Note: the PDK is modified. The flow below ran on IHP SG13G2 with a modified .lib file, in which the cells' delays, pin capacitances and power were randomly rescaled. The results are therefore not those of the original IHP SG13G2. The other PDK files (.lef, .gds, wire RC) are unchanged.

[src/rtl/pc_sequencer.sv]
`default_nettype none
// ============================================================================
// Module   : pc_sequencer
// Purpose  : Program-counter register and next-PC sequencer; turns FENCE into
//            a bounded pause and ECALL/EBREAK or a misaligned redirect into a
//            halt. Optional retired-instruction counter under PC_INSTRET_EN.
// Revision : 1.0  initial release
// ============================================================================
module pc_sequencer #(
    parameter logic [31:0] RESET_PC           = 32'h0000_0000,
    parameter int unsigned FENCE_STALL_CYCLES = 4
) (
    input  logic        clk,
    input  logic        rst_n,
    input  logic        imem_ready,
    input  logic [6:0]  opcode,
    input  logic        take_branch,
    input  logic [31:0] branch_target,
    input  logic        jalr,
    input  logic [31:0] jalr_target,
    input  logic        resume,
    output logic [31:0] pc,
    output logic [31:0] pc_plus4,
    output logic        fetch_en,
    output logic        halted,
    output logic        misaligned,
    output logic [31:0] instret
);

    localparam logic [1:0]  c_st_run   = 2'd0;
    localparam logic [1:0]  c_st_fence = 2'd1;
    localparam logic [1:0]  c_st_halt  = 2'd2;

    localparam logic [6:0]  c_op_system = 7'b1110011;
    localparam logic [6:0]  c_op_fence  = 7'b0001111;

    localparam int unsigned c_stall    = (FENCE_STALL_CYCLES == 0) ? 1 : FENCE_STALL_CYCLES;
    localparam logic [31:0] c_cnt_init = 32'(c_stall - 1);

    logic [1:0]  r_state;
    logic [31:0] r_pc;
    logic [31:0] r_cnt;
    logic        r_misaligned;
    logic [31:0] w_pc_plus4;
    logic [31:0] w_target;
    logic        w_retire;

    assign w_pc_plus4 = r_pc + 32'd4;
    // JALR outranks a conditional branch; its LSB is always cleared
    assign w_target   = jalr ? {jalr_target[31:1], 1'b0} : branch_target;
    assign w_retire   = (r_state == c_st_run) && imem_ready;

    always_ff @(posedge clk or negedge rst_n) begin
        if (!rst_n) begin
            r_state      <= c_st_run;
            r_pc         <= RESET_PC;
            r_cnt        <= 32'd0;
            r_misaligned <= 1'b0;
        end else begin
            case (r_state)
                c_st_run: begin
                    if (imem_ready) begin
                        if (opcode == c_op_system) begin
                            r_state <= c_st_halt;
                        end else if (opcode == c_op_fence) begin
                            r_state <= c_st_fence;
                            r_cnt   <= c_cnt_init;
                        end else if (jalr || take_branch) begin
                            if (w_target[1]) begin
                                r_misaligned <= 1'b1;
                                r_state      <= c_st_halt;
                            end else begin
                                r_pc <= w_target;
                            end
                        end else begin
                            r_pc <= w_pc_plus4;
                        end
                    end
                end
                c_st_fence: begin
                    if (r_cnt == 32'd0) begin
                        r_pc    <= w_pc_plus4;
                        r_state <= c_st_run;
                    end else begin
                        r_cnt <= r_cnt - 32'd1;
                    end
                end
                c_st_halt: begin
                    if (resume) begin
                        r_pc         <= w_pc_plus4;
                        r_misaligned <= 1'b0;
                        r_state      <= c_st_run;
                    end
                end
                default: r_state <= c_st_run;
            endcase
        end
    end

`ifdef PC_INSTRET_EN
    logic [31:0] r_instret;

    always_ff @(posedge clk or negedge rst_n) begin
        if (!rst_n) begin
            r_instret <= 32'd0;
        end else if (w_retire) begin
            r_instret <= r_instret + 32'd1;
        end
    end

    assign instret = r_instret;
`else
    logic w_unused;
    assign w_unused = w_retire;
    assign instret  = 32'd0;
`endif

    assign pc         = r_pc;
    assign pc_plus4   = w_pc_plus4;
    assign fetch_en   = (r_state == c_st_run);
    assign halted     = (r_state == c_st_halt);
    assign misaligned = r_misaligned;

endmodule
`default_nettype wire
[config.mk]
export PLATFORM = ihp-sg13g2
export DESIGN_NAME = pc_sequencer
export DESIGN_NICKNAME = d
export VERILOG_FILES = /design/src/rtl/pc_sequencer.sv
export SDC_FILE = /design/constraint.sdc
export NUM_CORES = 1
export LEC_CHECK = 0
export BUFFER_PORTS_ARGS = -buffer_cell sg13g2_buf_2
export CAP_MARGIN = 20
export CELL_PAD_IN_SITES_DETAIL_PLACEMENT = 0
export CELL_PAD_IN_SITES_GLOBAL_PLACEMENT = 1
export CORE_MARGIN = 25
export CORE_UTILIZATION = 43
export CTS_CLUSTER_DIAMETER = 200
export CTS_CLUSTER_SIZE = 4
export DETAILED_ROUTE_END_ITERATION = 10
export LIB_FILES = /design/modified/sg13g2_stdcell_typ_1p20V_25C.lib
export PLACE_DENSITY_LB_ADDON = 0.2
export SYNTH_ARGS = -nofsm -noshare
export SYNTH_HDL_FRONTEND = slang
export SYNTH_SLANG_ARGS = --single-unit
export TNS_END_PERCENT = 10
[constraint.sdc]
create_clock -name clk -period 3.1 [get_ports clk]
set_clock_uncertainty 0.05 [all_clocks]
set_input_delay 0.775 -clock clk [delete_from_list [all_inputs] [get_ports clk]]
set_output_delay 0.775 -clock clk [all_outputs]
set_load 0.05 [all_outputs]
[ihp-sg13g2_excerpts/config.mk]
# From ihp-sg13g2/config.mk (excerpt)
# A value set with ?= is a default, which the design's own settings replace.
export DONT_USE_CELLS += \
sg13g2_lgcp_1 \
sg13g2_sighold \
sg13g2_slgcp_1 \
sg13g2_dfrbp_2
export CORE_MARGIN ?= 17.5
export PLACE_DENSITY ?= 0.65
export MIN_ROUTING_LAYER    ?= Metal2
export MAX_ROUTING_LAYER    ?= Metal5
[ihp-sg13g2_excerpts/tech.lef]
# From ihp-sg13g2/lef/sg13g2_tech.lef (excerpt)
LAYER Metal1
  TYPE ROUTING ;
  DIRECTION HORIZONTAL ;
  PITCH 0.42 ;
  WIDTH 0.16 ;
END Metal1
LAYER Metal2
  TYPE ROUTING ;
  DIRECTION VERTICAL ;
  PITCH 0.48 ;
  WIDTH 0.20 ;
END Metal2
LAYER Metal3
  TYPE ROUTING ;
  DIRECTION HORIZONTAL ;
  PITCH 0.42 ;
  WIDTH 0.20 ;
END Metal3
LAYER Metal4
  TYPE ROUTING ;
  DIRECTION VERTICAL ;
  PITCH 0.48 ;
  WIDTH 0.20 ;
END Metal4
LAYER Metal5
  TYPE ROUTING ;
  DIRECTION HORIZONTAL ;
  PITCH 0.42 ;
  WIDTH 0.20 ;
END Metal5
# From ihp-sg13g2/lef/sg13g2_stdcell.lef (excerpt)
SITE CoreSite
  CLASS CORE ;
  SIZE 0.48 BY 3.78 ;
END CoreSite
[ihp-sg13g2_excerpts/setRC.tcl]
# From ihp-sg13g2/setRC.tcl (excerpt)
# kohm/um and pF/um, for estimates until the routed wires are extracted.
set_layer_rc -layer Metal2 -resistance 2.53519E-03 -capacitance 1.69121E-04
set_layer_rc -layer Metal3 -resistance 1.54329E-03 -capacitance 1.82832E-04
set_layer_rc -layer Metal4 -resistance 6.31424E-04 -capacitance 1.66454E-04
set_layer_rc -layer Metal5 -resistance 6.84051E-04 -capacitance 8.57431E-05
set_wire_rc -signal -resistance 2.07259E-03 -capacitance 1.73072E-04
set_wire_rc -clock -resistance 2.48603E-03 -capacitance 1.44812E-04
[ihp-sg13g2_excerpts/modified/cells.lib]
/* Modified .lib (not the original IHP SG13G2 values) */
/* Excerpt of the modified library that the flow read. It holds, for a selection of cell families,
   the type with the most total area after synthesis of the first run. It also covers part of the
   worst setup path after layout of the first run. Some of that path's arcs have their delay table,
   with only the index points near the path's slews and loads. The other tables are samples, cut to
   their first index points. Everything else is left out. */
/* /design/modified/sg13g2_stdcell_typ_1p20V_25C.lib (modified) */
library (sg13g2_stdcell_typ_1p20V_25C) {
  delay_model : table_lookup;
  capacitive_load_unit (1,pf);
  leakage_power_unit : "1pW";
  time_unit : "1ns";
  voltage_unit : "1V";
  nom_voltage : 1.2;
  power_lut_template (POWER_7x7ds1) {
    variable_1 : input_transition_time;
    variable_2 : total_output_net_capacitance;
  }
  lu_table_template (TIMING_DELAY_7x7ds1) {
    variable_1 : input_net_transition;
    variable_2 : total_output_net_capacitance;
  }
  power_lut_template (passive_POWER_7x1ds1) {
    variable_1 : input_transition_time;
  }
  cell (sg13g2_a21oi_1) {
    area : 9.072;
    cell_leakage_power : 104.174;
    pin (Y) {
      direction : "output";
      function : "!((A1*A2)+B1)";
      max_capacitance : 0.3;
      timing () {
        related_pin : "A1";
        timing_sense : negative_unate;
        timing_type : combinational;
        cell_rise (TIMING_DELAY_7x7ds1) {
          index_1 ("0.0186, 0.0966, 0.174");
          index_2 ("0.001, 0.0234, 0.039");
          values ( \
            "0.0483175, 0.184064, 0.276798", \
            "0.0748272, 0.217497, 0.310668", \
            "0.0893387, 0.245606, 0.339962" \
          );
        }
      }
    }
    pin (A1) {
      direction : "input";
      capacitance : 0.00334545;
      rise_capacitance : 0.00331437;
      fall_capacitance : 0.00337653;
    }
    pin (A2) {
      direction : "input";
      capacitance : 0.00338493;
      rise_capacitance : 0.00343636;
      fall_capacitance : 0.00333351;
    }
    pin (B1) {
      direction : "input";
      capacitance : 0.0031949;
      rise_capacitance : 0.00327317;
      fall_capacitance : 0.00311665;
    }
  }
  cell (sg13g2_and2_1) {
    area : 9.072;
    cell_leakage_power : 72.9333;
    pin (X) {
      direction : "output";
      function : "(A*B)";
      max_capacitance : 0.3;
      timing () {
        related_pin : "A";
        timing_sense : positive_unate;
        timing_type : combinational;
        cell_rise (TIMING_DELAY_7x7ds1) {
          index_1 ("0.0186, 0.0966");
          index_2 ("0.001, 0.0234, 0.039");
          values ( \
            "0.053701, 0.109416, 0.144816", \
            "0.0797746, 0.136278, 0.171616" \
          );
        }
      }
    }
    pin (A) {
      direction : "input";
      capacitance : 0.00340703;
      rise_capacitance : 0.00340946;
      fall_capacitance : 0.00340459;
    }
    pin (B) {
      direction : "input";
      capacitance : 0.0033984;
      rise_capacitance : 0.00346993;
      fall_capacitance : 0.00332687;
    }
  }
  cell (sg13g2_buf_1) {
    area : 7.2576;
    cell_leakage_power : 63.9839;
    pin (X) {
      direction : "output";
      function : "A";
      max_capacitance : 0.3;
    }
    pin (A) {
      direction : "input";
      capacitance : 0.00303294;
      rise_capacitance : 0.00307226;
      fall_capacitance : 0.00299363;
    }
  }
  cell (sg13g2_buf_2) {
    area : 9.072;
    pin (X) {
      direction : "output";
      function : "A";
      max_capacitance : 0.6;
      timing () {
        related_pin : "A";
        timing_sense : positive_unate;
        timing_type : combinational;
        cell_rise (TIMING_DELAY_7x7ds1) {
          index_1 ("0.0186, 0.0966, 0.174");
          index_2 ("0.0468, 0.078");
          values ( \
            "0.176683, 0.237954", \
            "0.230612, 0.291816", \
            "0.266601, 0.327898" \
          );
        }
      }
    }
    pin (A) {
      direction : "input";
      capacitance : 0.00350981;
      rise_capacitance : 0.00356842;
      fall_capacitance : 0.0034512;
    }
  }
  cell (sg13g2_dfrbpq_1) {
    area : 48.9888;
    cell_leakage_power : 311.415;
    pin (Q) {
      direction : "output";
      function : "IQ";
      max_capacitance : 0.3;
    }
    pin (CLK) {
      direction : "input";
      capacitance : 0.00271429;
      rise_capacitance : 0.00290996;
      fall_capacitance : 0.002486;
      internal_power () {
        rise_power (passive_POWER_7x1ds1) {
          index_1 ("0.0186, 0.0966");
          values ( \
            "0.00927931, 0.00895482" \
          );
        }
      }
    }
    pin (D) {
      direction : "input";
      capacitance : 0.00139123;
      rise_capacitance : 0.00138134;
      fall_capacitance : 0.00140113;
    }
    pin (RESET_B) {
      direction : "input";
      capacitance : 0.00498493;
      rise_capacitance : 0.00499466;
      fall_capacitance : 0.00497681;
    }
    ff (IQ,IQN) {
      clear : "RESET_B'";
      clocked_on : "CLK";
      next_state : "D";
    }
  }
  cell (sg13g2_dfrbpq_2) {
    area : 50.8032;
    pin (Q) {
      direction : "output";
      function : "IQ";
      max_capacitance : 0.6;
      timing () {
        related_pin : "CLK";
        timing_sense : non_unate;
        timing_type : rising_edge;
        cell_rise (TIMING_DELAY_7x7ds1) {
          index_1 ("0.0186, 0.0966");
          index_2 ("0.001, 0.0468, 0.078");
          values ( \
            "0.224422, 0.320588, 0.378957", \
            "0.274738, 0.370892, 0.429217" \
          );
        }
      }
    }
    pin (CLK) {
      direction : "input";
      capacitance : 0.00272348;
      rise_capacitance : 0.00291949;
      fall_capacitance : 0.0024948;
    }
    pin (D) {
      direction : "input";
      capacitance : 0.00139481;
      rise_capacitance : 0.00138506;
      fall_capacitance : 0.00140458;
    }
    pin (RESET_B) {
      direction : "input";
      capacitance : 0.00502811;
      rise_capacitance : 0.00503826;
      fall_capacitance : 0.00501965;
    }
    ff (IQ,IQN) {
      clear : "RESET_B'";
      clocked_on : "CLK";
      next_state : "D";
    }
  }
  cell (sg13g2_inv_1) {
    area : 5.4432;
    cell_leakage_power : 59.853;
    pin (Y) {
      direction : "output";
      function : "!(A)";
      max_capacitance : 0.3;
      timing () {
        related_pin : "A";
        timing_sense : negative_unate;
        timing_type : combinational;
        cell_rise (TIMING_DELAY_7x7ds1) {
          index_1 ("0.0186, 0.0966, 0.174");
          index_2 ("0.001, 0.0234, 0.039");
          values ( \
            "0.0289962, 0.119705, 0.180673", \
            "0.0561651, 0.179604, 0.243002", \
            "0.0697376, 0.227052, 0.297844" \
          );
        }
      }
    }
    pin (A) {
      direction : "input";
      capacitance : 0.00384238;
      rise_capacitance : 0.00391173;
      fall_capacitance : 0.00377305;
    }
  }
  cell (sg13g2_mux2_1) {
    area : 18.144;
    cell_leakage_power : 256.193;
    pin (X) {
      direction : "output";
      function : "(!S*A0)+(S*A1)";
      max_capacitance : 0.3;
      timing () {
        related_pin : "A0";
        timing_sense : positive_unate;
        timing_type : combinational;
        cell_rise (TIMING_DELAY_7x7ds1) {
          index_1 ("0.0186, 0.0966");
          index_2 ("0.001, 0.0234, 0.039");
          values ( \
            "0.0940926, 0.1782, 0.231068", \
            "0.136389, 0.220893, 0.273875" \
          );
        }
      }
    }
    pin (A0) {
      direction : "input";
      capacitance : 0.00347569;
      rise_capacitance : 0.00352876;
      fall_capacitance : 0.0034226;
    }
    pin (A1) {
      direction : "input";
      capacitance : 0.00360576;
      rise_capacitance : 0.00365862;
      fall_capacitance : 0.0035529;
    }
    pin (S) {
      direction : "input";
      capacitance : 0.00631289;
      rise_capacitance : 0.00637074;
      fall_capacitance : 0.00625504;
    }
  }
  cell (sg13g2_nand2_1) {
    area : 7.2576;
    cell_leakage_power : 86.9328;
    pin (Y) {
      direction : "output";
      function : "!(A*B)";
      max_capacitance : 0.3;
      timing () {
        related_pin : "B";
        timing_sense : negative_unate;
        timing_type : combinational;
        cell_fall (TIMING_DELAY_7x7ds1) {
          index_1 ("0.0186, 0.0966, 0.174");
          index_2 ("0.001, 0.0234");
          values ( \
            "0.0301524, 0.110231", \
            "0.0513372, 0.141952", \
            "0.0636152, 0.168869" \
          );
        }
      }
      internal_power () {
        related_pin : "B";
        rise_power (POWER_7x7ds1) {
          index_1 ("0.0186, 0.0966, 0.174");
          index_2 ("0.001, 0.0234");
          values ( \
            "0.0017647, 0.00189817", \
            "0.00162669, 0.00177502", \
            "0.00173194, 0.00171923" \
          );
        }
      }
    }
    pin (A) {
      direction : "input";
      capacitance : 0.00343426;
      rise_capacitance : 0.00348389;
      fall_capacitance : 0.00338462;
    }
    pin (B) {
      direction : "input";
      capacitance : 0.00354396;
      rise_capacitance : 0.00368428;
      fall_capacitance : 0.00340364;
    }
  }
  cell (sg13g2_nor3_1) {
    area : 9.072;
    cell_leakage_power : 79.8706;
    pin (Y) {
      direction : "output";
      function : "!(A+B+C)";
      max_capacitance : 0.3;
      timing () {
        related_pin : "A";
        timing_sense : negative_unate;
        timing_type : combinational;
        cell_rise (TIMING_DELAY_7x7ds1) {
          index_1 ("0.0966, 0.174");
          index_2 ("0.001, 0.0234");
          values ( \
            "0.110527, 0.327223", \
            "0.127301, 0.350658" \
          );
        }
      }
    }
    pin (A) {
      direction : "input";
      capacitance : 0.0036734;
      rise_capacitance : 0.00362356;
      fall_capacitance : 0.00372322;
    }
    pin (B) {
      direction : "input";
      capacitance : 0.00368716;
      rise_capacitance : 0.00367543;
      fall_capacitance : 0.00369889;
    }
    pin (C) {
      direction : "input";
      capacitance : 0.00353649;
      rise_capacitance : 0.00363094;
      fall_capacitance : 0.00344203;
    }
  }
  cell (sg13g2_o21ai_1) {
    area : 9.072;
    cell_leakage_power : 83.5824;
    pin (Y) {
      direction : "output";
      function : "!((A1+A2)*B1)";
      max_capacitance : 0.3;
      timing () {
        related_pin : "A1";
        timing_sense : negative_unate;
        timing_type : combinational;
        cell_rise (TIMING_DELAY_7x7ds1) {
          index_1 ("0.0186, 0.0966");
          index_2 ("0.001, 0.0234");
          values ( \
            "0.0507995, 0.169957", \
            "0.0724647, 0.194584" \
          );
        }
      }
      internal_power () {
        related_pin : "B1";
        rise_power (POWER_7x7ds1) {
          index_1 ("0.0186, 0.0966, 0.174");
          index_2 ("0.001, 0.0234, 0.039");
          values ( \
            "0.00119104, 0.00155222, 0.00154686", \
            "0.00108318, 0.00138622, 0.00141363", \
            "0.00118746, 0.00128449, 0.00138039" \
          );
        }
      }
    }
    pin (A1) {
      direction : "input";
      capacitance : 0.00354013;
      rise_capacitance : 0.00363739;
      fall_capacitance : 0.00344287;
    }
    pin (A2) {
      direction : "input";
      capacitance : 0.00350763;
      rise_capacitance : 0.00370392;
      fall_capacitance : 0.00331134;
    }
    pin (B1) {
      direction : "input";
      capacitance : 0.00337011;
      rise_capacitance : 0.0034646;
      fall_capacitance : 0.00327562;
    }
  }
  cell (sg13g2_or2_1) {
    area : 9.072;
    cell_leakage_power : 80.4265;
    pin (X) {
      direction : "output";
      function : "(A+B)";
      max_capacitance : 0.3;
      timing () {
        related_pin : "A";
        timing_sense : positive_unate;
        timing_type : combinational;
        cell_rise (TIMING_DELAY_7x7ds1) {
          index_1 ("0.0186, 0.0966, 0.174");
          index_2 ("0.001, 0.0234, 0.039");
          values ( \
            "0.055803, 0.121118, 0.164116", \
            "0.0925951, 0.158428, 0.201479", \
            "0.116322, 0.183015, 0.226026" \
          );
        }
      }
    }
    pin (A) {
      direction : "input";
      capacitance : 0.00313531;
      rise_capacitance : 0.00312331;
      fall_capacitance : 0.0031473;
    }
    pin (B) {
      direction : "input";
      capacitance : 0.00291734;
      rise_capacitance : 0.00298318;
      fall_capacitance : 0.00285149;
    }
  }
  cell (sg13g2_tielo) {
    area : 7.2576;
    cell_leakage_power : 52.0632;
    pin (L_LO) {
      direction : "output";
      function : "0";
    }
  }
  cell (sg13g2_xnor2_1) {
    area : 14.5152;
    cell_leakage_power : 122.703;
    pin (Y) {
      direction : "output";
      function : "!(A^B)";
      max_capacitance : 0.3;
      timing () {
        related_pin : "B";
        timing_sense : non_unate;
        timing_type : combinational;
        cell_rise (TIMING_DELAY_7x7ds1) {
          index_1 ("0.0186, 0.0966");
          index_2 ("0.001, 0.0234");
          values ( \
            "0.0556252, 0.212648", \
            "0.0890181, 0.255143" \
          );
        }
      }
    }
    pin (A) {
      direction : "input";
      capacitance : 0.00528448;
      rise_capacitance : 0.00531568;
      fall_capacitance : 0.00525328;
    }
    pin (B) {
      direction : "input";
      capacitance : 0.00478301;
      rise_capacitance : 0.00480303;
      fall_capacitance : 0.00476299;
    }
  }
}
The following results are with the modified .lib, not the original.
# --- Use of the excerpt's cells after synthesis of the first run ---
synth_cells_by_type:
  columns: ["lib_cell", "count", "area_um2"]
  rows:
  - ["dfrbpq_1", 66, 3233.3]
  - ["o21ai_1", 101, 916.3]
  - ["nand2_1", 60, 435.5]
  - ["mux2_1", 23, 417.3]
  - ["buf_1", 54, 391.9]
  - ["xnor2_1", 27, 391.9]
  - ["a21oi_1", 31, 281.2]
  - ["nor3_1", 22, 199.6]
  - ["inv_1", 34, 185.1]
  - ["and2_1", 14, 127.0]
  - ["buf_2", 14, 127.0]
  - ["or2_1", 9, 81.6]
  - ["tielo", 1, 7.3]
  - ["types not in the excerpt (21)", 164, 1830.0]
  - ["all cells", 620, 8624.9]

# --- Slew, load and delay along the final worst setup path of the first run ---
# Extracted parasitics: loads include the wires, and delays are computed at the effective capacitance, not at the whole load.
layout_launch:
  kind: "flip-flop to output port"
  launch_clock_arrival_ns: 0.4983
layout_arcs:
  columns: ["lib_cell", "arc", "edges", "input_wire_delay_ns", "in_slew_ns", "load_pF", "arc_delay_ns"]
  rows:
  - ["dfrbpq_2", "CLK -> Q", "rise -> rise", 0.0000, 0.0471, 0.0349, 0.3137]
  - ["nand4_1", "C -> Y", "rise -> fall", 0.0005, 0.1088, 0.0206, 0.2305]
  - ["buf_1", "A -> X", "fall -> fall", 0.0003, 0.2231, 0.0216, 0.2358]
  - ["nor3_1", "A -> Y", "fall -> rise", 0.0001, 0.1098, 0.0098, 0.1985]
  - ["nor2b_2", "B_N -> Y", "rise -> rise", 0.0001, 0.1875, 0.0263, 0.2379]
  - ["nand2_1", "B -> Y", "rise -> fall", 0.0004, 0.1483, 0.0108, 0.1035]
  - ["xnor2_1", "B -> Y", "fall -> rise", 0.0001, 0.0779, 0.0114, 0.1568]
  - ["buf_2", "A -> X", "rise -> rise", 0.0002, 0.1474, 0.0545, 0.2689]
layout_capture:
  arrival_time_ns: 2.2464
  required_time_ns: 2.2750
  slack_ns: 0.0286

The following results are with the modified .lib, not the original.
==> results of run 1 <==
==> critical path: cells and delay by family, from the launching register on <==
| kind | cells | cell delay, ns |
|---|---|---|
| simple gates | 4 | 0.77 |
| buf+inv | 2 | 0.51 |
| flops | 1 | 0.31 |
| xor+xnor | 1 | 0.16 |
==> cell usage after synthesis (all sizes together), types with 9 or more instances <==
| library cell | instances |
|---|---|
| nor4 | 13 |
| nand3 | 19 |
| or2 | 9 |
| a22oi | 20 |
| xnor2 | 27 |
| nand2 | 60 |
| nor3 | 24 |
| dfrbpq | 66 |
| a21oi | 31 |
| nand2b | 23 |
| and2 | 14 |
| o21ai | 101 |
| a21o | 10 |
| nand4 | 11 |
| mux2 | 23 |
| buf | 76 |
| inv | 34 |
| nor2 | 28 |
==> timing repair <==
item | in CTS | in global routing
pin swaps | 4 | 5
setup buffers | 2 | 3
endpoints found under the setup margin | 13 | 19
gates resized for setup | 11 | 11
gates cloned | 0 | 0
==> final cells by class <==
type / count / share of cell area
Multi-Input combinational cell: 443 / 0.415
Sequential cell: 66 / 0.296
Clock buffer: 31 / 0.0778
Inverter: 34 / 0.0169
Timing Repair Buffer: 208 / 0.172
Tie cell: 34 / 0.0226
==> placed cells by master (no fill, tap or decap), types with 4 or more instances in the layout <==
cell,synthesis,routed
sg13g2_buf_2,14,136
sg13g2_o21ai_1,101,101
sg13g2_buf_1,54,73
sg13g2_dfrbpq_1,66,63
sg13g2_nand2_1,60,60
sg13g2_inv_1,34,34
sg13g2_tielo,1,34
sg13g2_a21oi_1,31,31
sg13g2_xnor2_1,27,27
sg13g2_nor2_1,27,26
sg13g2_nand2b_1,23,23
sg13g2_mux2_1,23,23
sg13g2_nor3_1,22,21
sg13g2_a22oi_1,20,20
sg13g2_nand3_1,19,19
sg13g2_buf_16,1,16
sg13g2_and2_1,14,14
sg13g2_nand4_1,11,11
sg13g2_a21o_1,10,10
sg13g2_buf_4,3,10
sg13g2_or2_1,9,9
sg13g2_nor4_1,9,7
sg13g2_and4_1,6,6
sg13g2_nor4_2,4,6
sg13g2_nor2b_1,7,6
sg13g2_and3_1,5,5
sg13g2_buf_8,4,4
==> stage by stage <==
stage / hold WS, ns / cells / setup WS [ns]
3_5_place_dp: 0.307 / 780 / 0.364
6_report: 0.322 / 816 / 0.0286
4_1_cts: 0.324 / 813 / -0.0736
3_3_place_gp: 0.299 / 780 / 0.360
5_1_grt: 0.349 / 816 / -0.177
2_1_floorplan: 0.285 / 653 / 0.282
==> routing by layer <==
metal	vias to the layer above	routed length [um]
Metal3	92	9300
Metal4	0	616
Metal1	2508	-
Metal5	-	0
Metal2	2239	12500
==> sequential cells by signal, summed over array words and instances, names as in the netlist <==
| name | flops |
|---|---|
| r_state | 2 |
| misaligned | 1 |
| pc | 31 |
| r_cnt | 32 |
==> logic make-up after synthesis <==
| kind of cell | Yosys count | share of synthesized area |
|---|---|---|
| other | 1 | 0.000841 |
| xor gates and xnor gates | 29 | 0.0488 |
| buffers and inverters | 110 | 0.103 |
| and+or+nand+nor | 226 | 0.240 |
| AOI/OAI and AO/OA | 165 | 0.184 |
| DFF | 66 | 0.375 |
| muxes | 23 | 0.0484 |
==> power by group through the flow <==
stage | logic, mW | registers, mW | clock network [mW]
floorplan | 0.831 | 1.71 | 0
global route | 1.65 | 1.53 | 1.19
CTS | 1.53 | 1.50 | 1.15
global placement | 1.49 | 1.50 | 0
detailed placement | 1.50 | 1.51 | 0
finish | 1.54 | 1.50 | 1.13
==> worst min path at each step <==
stage	startpoint	endpoint	slack [ns]	cells after the start
after floorplan	r_cnt[26]$_DFFE_PN0P_	r_cnt[26]$_DFFE_PN0P_	0.28	2
after global placement	r_cnt[11]$_DFFE_PN0P_	r_cnt[11]$_DFFE_PN0P_	0.30	2
after detailed placement	r_cnt[26]$_DFFE_PN0P_	r_cnt[26]$_DFFE_PN0P_	0.31	2
after CTS	r_cnt[26]$_DFFE_PN0P_	r_cnt[26]$_DFFE_PN0P_	0.32	2
after global routing	r_cnt[15]$_DFFE_PN0P_	r_cnt[15]$_DFFE_PN0P_	0.35	2
final	r_cnt[26]$_DFFE_PN0P_	r_cnt[26]$_DFFE_PN0P_	0.32	2
==> results by group, run 1 <==
Global routing
  – Largest net degree at the start of global routing: 17
  – Antenna violations before repair: 0
  – Global-route layer with the greatest usage: Metal2
  – Metal4 Resource Use GR: 0
  – Via count of the first global-routing pass: 4947
  – Fraction of Metal3 tracks used by global routing: 0.120
  – GRT Util Overall: 0.0809
  – Global-route track usage on Metal2: 0.215
  – Global-route wire length before repair: around 34 mm
  – GRT overflow: 0

Critical path
  – Worst setup path start: pc[2]$_DFFE_PN0P_
  – Type of the setup path with the least slack: reg -> out
  – Required time at the worst-slack endpoint: 2.27 ns
  – Startpoint types: flip-flop
  – Worst reg2reg setup slack: 0.70 ns
  – Reg-to-reg startpoint: r_cnt[22]$_DFFE_PN0P_
  – Critical path endpoint category: output port
  – Cell at the slowest stage of the critical path: sg13g2_dfrbpq_2
  – Highest cell delay on the worst timing path: 0.31 ns
  – Worst-path cell chain: nand4_1 -> buf_1 -> nor3_1 -> nor2b_2 -> nand2_1 -> xnor2_1 -> buf_2
  – Endpoint of the most critical setup path: pc_plus4[14]
  – Critical-path maximum fanout: 7
  – WP data arrival: 2.25 ns
  – Worst flop-to-flop path endpoint: pc[17]$_DFFE_PN0P_
  – Worst reg-to-reg path cell count: 7

Detailed routing
  – DR vias/cell: 5.93
  – Routed Antenna Nets: 0
  – Detailed Routing Iterations Pass 1: 6
  – Drc violations: 0
  – Total via count in the routed design: 4839
  – Post-detailed-routing wire length: 22.4 mm
  – Routed length per instance: 27.5 um
  – Initial DRC count: 286

STA
  – Worst-margin pin slew: between 0.6 and 0.7 ns
  – Achievable frequency: 326 MHz
  – Max-slew violation count: 0
  – Fin crit period: 3.07 ns
  – Worst relative slew slack: 0.760
  – Portion of the clock cycle consumed by the worst path in the final layout: 0.991
  – Total negative slack for setup checks: 0 ns
  – Pins over their fanout limit: 1
  – Final hold violation count: 0
  – Number of endpoints failing setup at the final stage: 0
  – RSZ-0062 raised after global routing: true

Yosys
  – Distinct cells, synth: 34
  – Post-synthesis area per instance: 13.9 um^2
  – Cell type with the largest total area after synthesis: sg13g2_dfrbpq_1
  – Count of mapped cells out of synthesis: 620
  – Cell area after synthesis: 0.00863 mm^2
  – Post-synthesis register bit count: 66
  – Portion of synthesized cell area occupied by the leading cell type: 0.375
  – Most used flip-flop cell after synthesis: sg13g2_dfrbpq_1
  – Yosys warning count: 1
  – Dominant cells by area after synthesis: sg13g2_dfrbpq_1 (37%), sg13g2_o21ai_1 (11%), sg13g2_nand2_1 (5.0%)
  – Fraction of the yosys area taken by sequential cells: 0.375

Die
  – Starting density of the core: 0.437
  – Area of the die: roughly 0.037 mm^2
  – Height of the die: 192 um
  – Width of the chip: 192 um
  – Num tapcells: 0
  – IO Pins: 176
  – Core Box Area: 0.0197 mm^2
  – Core Rows: 37

Pwr
  – Power density over the cells: roughly 380 mW/mm^2
  – Power share of the clock group: 0.272
  – P_leak: roughly 520 nW
  – Switching share of total power: 0.410
  – Power after layout: 4.17 mW
  – Combinational group share of total power: 0.368
  – Internal portion of total power: 2.46 mW
  – P_sw: 1.71 mW
  – Worst IR drop on VDD: 11700 uV
  – Sequential power share: 0.360

Layout
  – Antenna diode count: 0
  – Final core utilization: 0.554
  – Multi-input gate area: 0.00453 mm^2
  – Sequential cell area: between 0.003 and 0.004 mm^2
  – FILL cells: 1155
  – Total number of nets in the final design: 881
  – Non-Filler Cell Area, Final: 0.0109 mm^2
  – Proportion of layout cells with a drive suffix above 1: 0.222
  – Area grow syn2layout: 26.8%

Run
  – Max-capacitance violation count: 0

Clocking
  – H-tree lvl count: 4
  – Quantity of hold-fixing buffers added after cts: 0
  – TritonCTS clock tree: built
  – Clock latency at the later pin of the worst-skew pair: 0.50 ns
  – Clock-pin slew reported for the worst setup and hold paths after clock tree synthesis: about 0.050 ns
  – Number of buffers created by CTS: 17
  – Clock Tree Root: sg13g2_buf_8
  – Largest buffer count on any clock path: 2
  – Number of clock sinks seen by CTS: 66

Run status
  – Run status: finished, violations left
  – Violations in the final reports: fanout limit

Placed design
  – RD Place Congestion: approximately 0.57
  – DP Wirelength: approximately 18 mm
  – Number of buffers added on ports: 140
  – Post-Place Cell Area: just under 0.01 mm^2

Min path
  – Hold WC Path Type: reg -> reg
No activity file was read; power rests on OpenSTA's default activity.
==> run 2: changes to the inputs <==
CTS_BUF_LIST = sg13g2_buf_4 sg13g2_buf_8   (was not set)
The following results are with the modified .lib, not the original.
==> results by group, run 2 (same netlist as run 1, synthesis figures left out) <==
Run status
  – Run status: finished, violations left
  – Violations in the final reports: fanout limit

Detailed routing
  – Routed Antenna Nets: 0 (unchanged)
  – Post-detailed-routing wire length: 22.3 mm (-0.60%)
  – DR vias/cell: 5.96 (+0.56%)
  – Detailed Routing Iterations Pass 1: 4 (-2)
  – Initial DRC count: 295 (+3.1%)
  – Routed length per instance: 27.4 um (-0.23%)
  – Drc violations: 0 (unchanged)
  – Total via count in the routed design: 4848 (+0.19%)

STA
  – Achievable frequency: 328 MHz (+0.60%)
  – Max-slew violation count: 0 (unchanged)
  – Pins over their fanout limit: 1 (unchanged)
  – Number of endpoints failing setup at the final stage: 0 (unchanged)
  – Final hold violation count: 0 (unchanged)
  – RSZ-0062 raised after global routing: true
  – Portion of the clock cycle consumed by the worst path in the final layout: 0.985 (-0.00590)
  – Worst-margin pin slew: 0.601 ns (-0.000334 ns)
  – Fin crit period: 3.05 ns (-0.0183 ns)
  – Total negative slack for setup checks: 0 ns (unchanged)
  – Worst relative slew slack: 0.760 (about the same)
  – Post-layout worst setup margin: 0.0469 ns (+0.0183 ns)

Layout
  – Final core utilization: 0.531 (-0.0226)
  – Area grow syn2layout: 21.6%
  – Proportion of layout cells with a drive suffix above 1: 0.219 (-0.00287)
  – Leading cell type in the layout, fill and taps excluded: sg13g2_buf_2
  – Total number of nets in the final design: 878 (-0.34%)
  – Max reg flops: 32 (unchanged)
  – Antenna diode count: 0 (unchanged)
  – Register with the most flip-flops: r_cnt
  – Commonest cells after routing, fill and taps aside: sg13g2_buf_2 (141), sg13g2_o21ai_1 (101), sg13g2_dfrbpq_1 (64)

Global routing
  – GRT Util Overall: 0.0800 (-0.000963)
  – Via count of the first global-routing pass: 4954 (+0.14%)
  – Largest net degree at the start of global routing: 17 (unchanged)
  – GRT overflow: 0 (unchanged)
  – Antenna violations before repair: 0 (unchanged)
  – Global-route wire length before repair: 33.6 mm (-0.81%)

Pwr
  – Power density over the cells: 351 mW/mm^2 (-8.1%)
  – Worst IR drop on VDD: 8410 uV (-28%)
  – P_leak: 531 nW (+2.8%)

Die
  – Num tapcells: 0 (unchanged)
  – Area of the die: 0.0367 mm^2 (unchanged)
  – Core Box Area: 0.0197 mm^2 (unchanged)
  – Height of the die: 192 um (unchanged)
  – IO Pins: 176 (unchanged)
  – Core Rows: 37 (unchanged)
  – Starting density of the core: 0.437 (unchanged)
  – Width of the chip: 192 um (unchanged)

Clocking
  – H-tree lvl count: 4 (unchanged)
  – TritonCTS clock tree: built
  – Clock-pin slew reported for the worst setup and hold paths after clock tree synthesis: 0.04 ns (about the same)
  – Clock latency at the later pin of the worst-skew pair: 0.37 ns (-0.13 ns)
  – Clock Tree Root: sg13g2_buf_8
  – Number of clock sinks seen by CTS: 66 (unchanged)
  – Quantity of hold-fixing buffers added after cts: 0 (unchanged)
  – Number of buffers created by CTS: 17 (unchanged)
  – Largest buffer count on any clock path: 2 (unchanged)

Placed design
  – Post-Place Setup Slack: 0.364 ns (unchanged)
  – DP Wirelength: 18.2 mm (unchanged)
  – RD Place Congestion: 0.574 (unchanged)
  – Number of buffers added on ports: 140 (unchanged)

Min path
  – Hold WC Path Type: reg -> reg

Critical path
  – Type of the setup path with the least slack: reg -> out
  – Critical-path maximum fanout: 5 (-2)
  – Required time at the worst-slack endpoint: 2.27 ns (about the same)
  – WP data arrival: 2.23 ns (-0.02 ns)
  – Critical path endpoint category: output port
  – Startpoint types: flip-flop

Run
  – Max-capacitance violation count: 0 (unchanged)
[run 2: metrics by stage]
| step | instances | hold WS (ns) | total power, mW | cell area [um^2] |
|---|---|---|---|---|
| 2_1_floorplan | 653 | 0.285 | 2.54 | 8870 |
| 3_3_place_gp | 780 | 0.299 | 2.99 | 9930 |
| 3_5_place_dp | 780 | 0.307 | 3.02 | 9930 |
| 4_1_cts | 811 | 0.324 | 3.68 | 10400 |
| 5_1_grt | 813 | 0.349 | 3.88 | 10500 |
| 6_report | 813 | 0.323 | 3.68 | 10500 |
[run 2: cell type report]
class                           instances  area, um^2
Clock inverter                         14        76.2
Inverter                               34         185
Timing Repair Buffer                  205        1810
Tie cell                               34         247
Clock buffer                           17         401
Multi-Input combinational cell        443        4530
Sequential cell                        66        3240
Fill cell                            1210        9250
[run 2: worst paths after layout]
kind | startpoint | to | slack (ns) | depth (start not counted)
setup / recovery | pc[4]$_DFFE_PN0P_ | pc_plus4[30] | 0.05 | 6
hold / removal | r_cnt[26]$_DFFE_PN0P_ | r_cnt[26]$_DFFE_PN0P_ | 0.32 | 2
setup reg to reg | r_cnt[22]$_DFFE_PN0P_ | pc[17]$_DFFE_PN0P_ | 0.69 | 7
hold reg to reg | r_cnt[26]$_DFFE_PN0P_ | r_cnt[26]$_DFFE_PN0P_ | 0.32 | 2
max in group asynchronous | rst_n | pc[19]$_DFFE_PN0P_ | 1.52 | 3
min in group asynchronous | rst_n | r_cnt[3]$_DFFE_PN0P_ | 0.69 | 1
[run 2: per-layer routing]
layer	share of wire	global-route usage	wire length, um	vias up
Metal4	0.032	0.000244	724	0
Metal5	0	0	0	-
Metal3	0.42	0.120	9290	100
Metal1	-	-	-	2501
Metal2	0.55	0.210	12300	2247
[run 2: report_power, final]
part	internal, mW	total [mW]	switching [mW]
Sequential	1.28	1.50	0.222
Combinational	0.398	1.52	1.12
Clock	0.372	0.658	0.285
[run 2: repair_timing]
item,CTS,global route
setup endpoints to repair,3,15
pin swaps,1,1
setup buffers,0,2
resized for setup,1,12
[run 2: worst max-delay path, cell delays in order, from the launching register on]
cell and delay (ns):
sg13g2_dfrbpq_1 0.32, sg13g2_nand4_1 0.21, sg13g2_buf_1 0.19, sg13g2_or2_1 0.18
sg13g2_nor4_1 0.46, sg13g2_xnor2_1 0.22, sg13g2_buf_2 0.29
==> run 3: changes to the inputs <==
CAP_MARGIN = 5   (was 20)
GPL_TIMING_DRIVEN = 0   (was not set)
The following results are with the modified .lib, not the original.
==> results by group, run 3 (same netlist as run 1, synthesis figures left out) <==
Pwr
  – Power density over the cells: 342 mW/mm^2 (-2.5%)
  – Worst IR drop on VDD: 7100 uV (-15%)
  – Power after layout: 3.76 mW (+2.1%)
  – P_leak: 504 nW (-5.1%)

Die
  – Core Box Area: 0.0197 mm^2 (unchanged)
  – IO Pins: 176 (unchanged)
  – Starting density of the core: 0.437 (unchanged)
  – Core Rows: 37 (unchanged)
  – Num tapcells: 0 (unchanged)
  – Height of the die: 192 um (unchanged)
  – Area of the die: 0.0367 mm^2 (unchanged)
  – Width of the chip: 192 um (unchanged)

Layout
  – Final cell count without fillers: 866 (+6.5%)
  – Leading cell type in the layout, fill and taps excluded: sg13g2_buf_2
  – Area grow syn2layout: 27.3%
  – Non-Filler Cell Area, Final: 0.0110 mm^2 (+4.7%)
  – Register with the most flip-flops: r_cnt
  – Max reg flops: 32 (unchanged)
  – Sequential cell area: 0.00324 mm^2 (about the same)
  – Proportion of layout cells with a drive suffix above 1: 0.225 (+0.00623)
  – Multi-input gate area: 0.00453 mm^2 (+0.16%)
  – FILL cells: 1210 (unchanged)
  – Antenna diode count: 0 (unchanged)
  – Commonest cells after routing, fill and taps aside: sg13g2_buf_2 (151), sg13g2_o21ai_1 (101), sg13g2_buf_1 (95)
  – Total number of nets in the final design: 931 (+6.0%)

Global routing
  – GRT Util Overall: 0.0946 (+0.0147)
  – Global-route wire length before repair: 38.5 mm (+14%)
  – GRT overflow: 0 (unchanged)
  – Largest net degree at the start of global routing: 17 (unchanged)
  – Via count of the first global-routing pass: 5046 (+1.9%)
  – Antenna violations before repair: 0 (unchanged)

STA
  – Worst relative slew slack: 0.818 (+0.0580)
  – Total negative slack for setup checks: 0 ns (unchanged)
  – Hold Slack: 0.320 ns (-0.00335 ns)
  – Max-slew violation count: 0 (unchanged)
  – Fin crit period: 3.05 ns (-0.00400 ns)
  – Worst-margin pin slew: 0.455 ns (-0.146 ns)
  – Portion of the clock cycle consumed by the worst path in the final layout: 0.984 (-0.00129)
  – Pins over their fanout limit: 1 (unchanged)
  – RSZ-0062 raised after global routing: true
  – Final hold violation count: 0 (unchanged)
  – Achievable frequency: 328 MHz (+0.13%)
  – Number of endpoints failing setup at the final stage: 0 (unchanged)

Critical path
  – Highest cell delay on the worst timing path: 0.33 ns (-0.13 ns)
  – Cell at the slowest stage of the critical path: sg13g2_dfrbpq_1
  – Worst reg-to-reg path cell count: 11 (+4)
  – Crit path max-delay family: buffers and inverters
  – Worst-path cell chain: nand4_1 -> buf_4 -> or2_1 -> buf_1 -> nor4_2 -> buf_2 -> and2_1 -> xnor2_1 -> buf_4
  – Worst setup path start: pc[4]$_DFFE_PN0P_
  – Worst reg2reg setup slack: 0.26 ns (-0.43 ns)
  – Startpoint types: flip-flop
  – Required time at the worst-slack endpoint: 2.27 ns (about the same)
  – Endpoint of the most critical setup path: pc_plus4[29]
  – Worst flop-to-flop path endpoint: pc[24]$_DFFE_PN0P_
  – Critical path endpoint category: output port
  – Critical-path maximum fanout: 7 (+2)
  – Reg-to-reg startpoint: r_cnt[22]$_DFFE_PN0P_
  – Cell repeated most along the worst path: sg13g2_buf_4
  – Type of the setup path with the least slack: reg -> out
  – Stages on worst setup path: 9 (+3)
  – Buf/Inv on CP: 4 (+2)
  – WP data arrival: 2.22 ns (about the same)

Min path
  – Hold WC Path Type: reg -> reg

Placed design
  – DP Cell Count: 833 (+6.8%)
  – RD Place Congestion: 0.574 (about the same)
  – Post-Place Cell Area: 0.0104 mm^2 (+5.0%)
  – DP Wirelength: 21.6 mm (+18%)
  – Number of buffers added on ports: 139 (-0.71%)

Detailed routing
  – DR vias/cell: 6.09 (+2.2%)
  – Drc violations: 0 (unchanged)
  – Initial DRC count: 391 (+33%)
  – Post-detailed-routing wire length: 26.3 mm (+18%)
  – Routed Antenna Nets: 0 (unchanged)
  – Total via count in the routed design: 5278 (+8.9%)
  – Routed length per instance: 30.4 um (+11%)
  – Detailed Routing Iterations Pass 1: 5 (+1)

Run
  – Max-capacitance violation count: 0 (unchanged)

Clocking
  – Clock latency at the later pin of the worst-skew pair: 0.37 ns (about the same)
  – Clock Tree Root: sg13g2_buf_8
  – Largest buffer count on any clock path: 2 (unchanged)
  – TritonCTS clock tree: built
  – Number of buffers created by CTS: 17 (unchanged)
  – H-tree lvl count: 4 (unchanged)
  – Number of clock sinks seen by CTS: 66 (unchanged)
  – Clock-pin slew reported for the worst setup and hold paths after clock tree synthesis: 0.05 ns (about the same)

Run status
  – Run status: finished, violations left
  – Violations in the final reports: fanout limit
## run 3: worst min path at each step
stage	cells after the start	slack, ns	startpoint	to
after floorplan	2	0.28	r_cnt[26]$_DFFE_PN0P_	r_cnt[26]$_DFFE_PN0P_
after global placement	2	0.30	r_cnt[29]$_DFFE_PN0P_	r_cnt[29]$_DFFE_PN0P_
after detailed placement	2	0.31	r_cnt[11]$_DFFE_PN0P_	r_cnt[11]$_DFFE_PN0P_
after CTS	2	0.33	r_cnt[11]$_DFFE_PN0P_	r_cnt[11]$_DFFE_PN0P_
after global routing	2	0.35	r_cnt[11]$_DFFE_PN0P_	r_cnt[11]$_DFFE_PN0P_
final	2	0.32	r_cnt[11]$_DFFE_PN0P_	r_cnt[11]$_DFFE_PN0P_
## run 3: layout make-up
class / instances / area share
timing repair buffer: 182 / 0.145
sequential: 66 / 0.295
buffer: 76 / 0.0644
clock inverter: 14 / 0.00694
tie: 34 / 0.0225
inverter: 34 / 0.0169
multi-input combinational: 443 / 0.413
clock buffer: 17 / 0.0365
## run 3: through the flow
stage | utilization | setup slack (ns)
global placement | 0.513 | 0.287
finish | 0.556 | 0.0509
floorplan | - | 0.282
global route | 0.556 | -0.0971
detailed placement | 0.528 | -0.251
CTS | 0.554 | 0.0101
## run 3: layer usage
layer / share of wire / routed length [um] / vias up / global-route usage
Metal1: - / - / 2616 / -
Metal2: 0.54 / 14200 / 2458 / 0.252
Metal3: 0.41 / 10700 / 202 / 0.137
Metal5: 0 / 0 / - / 0
Metal4: 0.055 / 1440 / 2 / 0.00390
## run 3: repair_timing
| item | CTS | global route |
|---|---|---|
| setup endpoints to repair | 9 | 28 |
| setup buffers | 2 | 0 |
| hold buffers | 0 | 0 |
| pin swaps | 1 | 1 |
| gates resized for setup | 5 | 8 |
## run 3: power by group
part	switching [mW]	internal, mW	total, mW
Combinational	1.17	0.417	1.59
Sequential	0.218	1.28	1.50
Clock	0.300	0.373	0.673
## run 3: worst register-to-register path: stages (launching register included)
cell and delay [ns]:
sg13g2_dfrbpq_1 0.30, sg13g2_nor4_2 0.29, sg13g2_and4_1 0.19, sg13g2_buf_8 0.12
sg13g2_nand4_1 0.20, sg13g2_a22oi_1 0.19, sg13g2_buf_4 0.22, sg13g2_buf_16 0.13
sg13g2_buf_2 0.27, sg13g2_buf_8 0.21, sg13g2_buf_1 0.32, sg13g2_a22oi_1 0.15
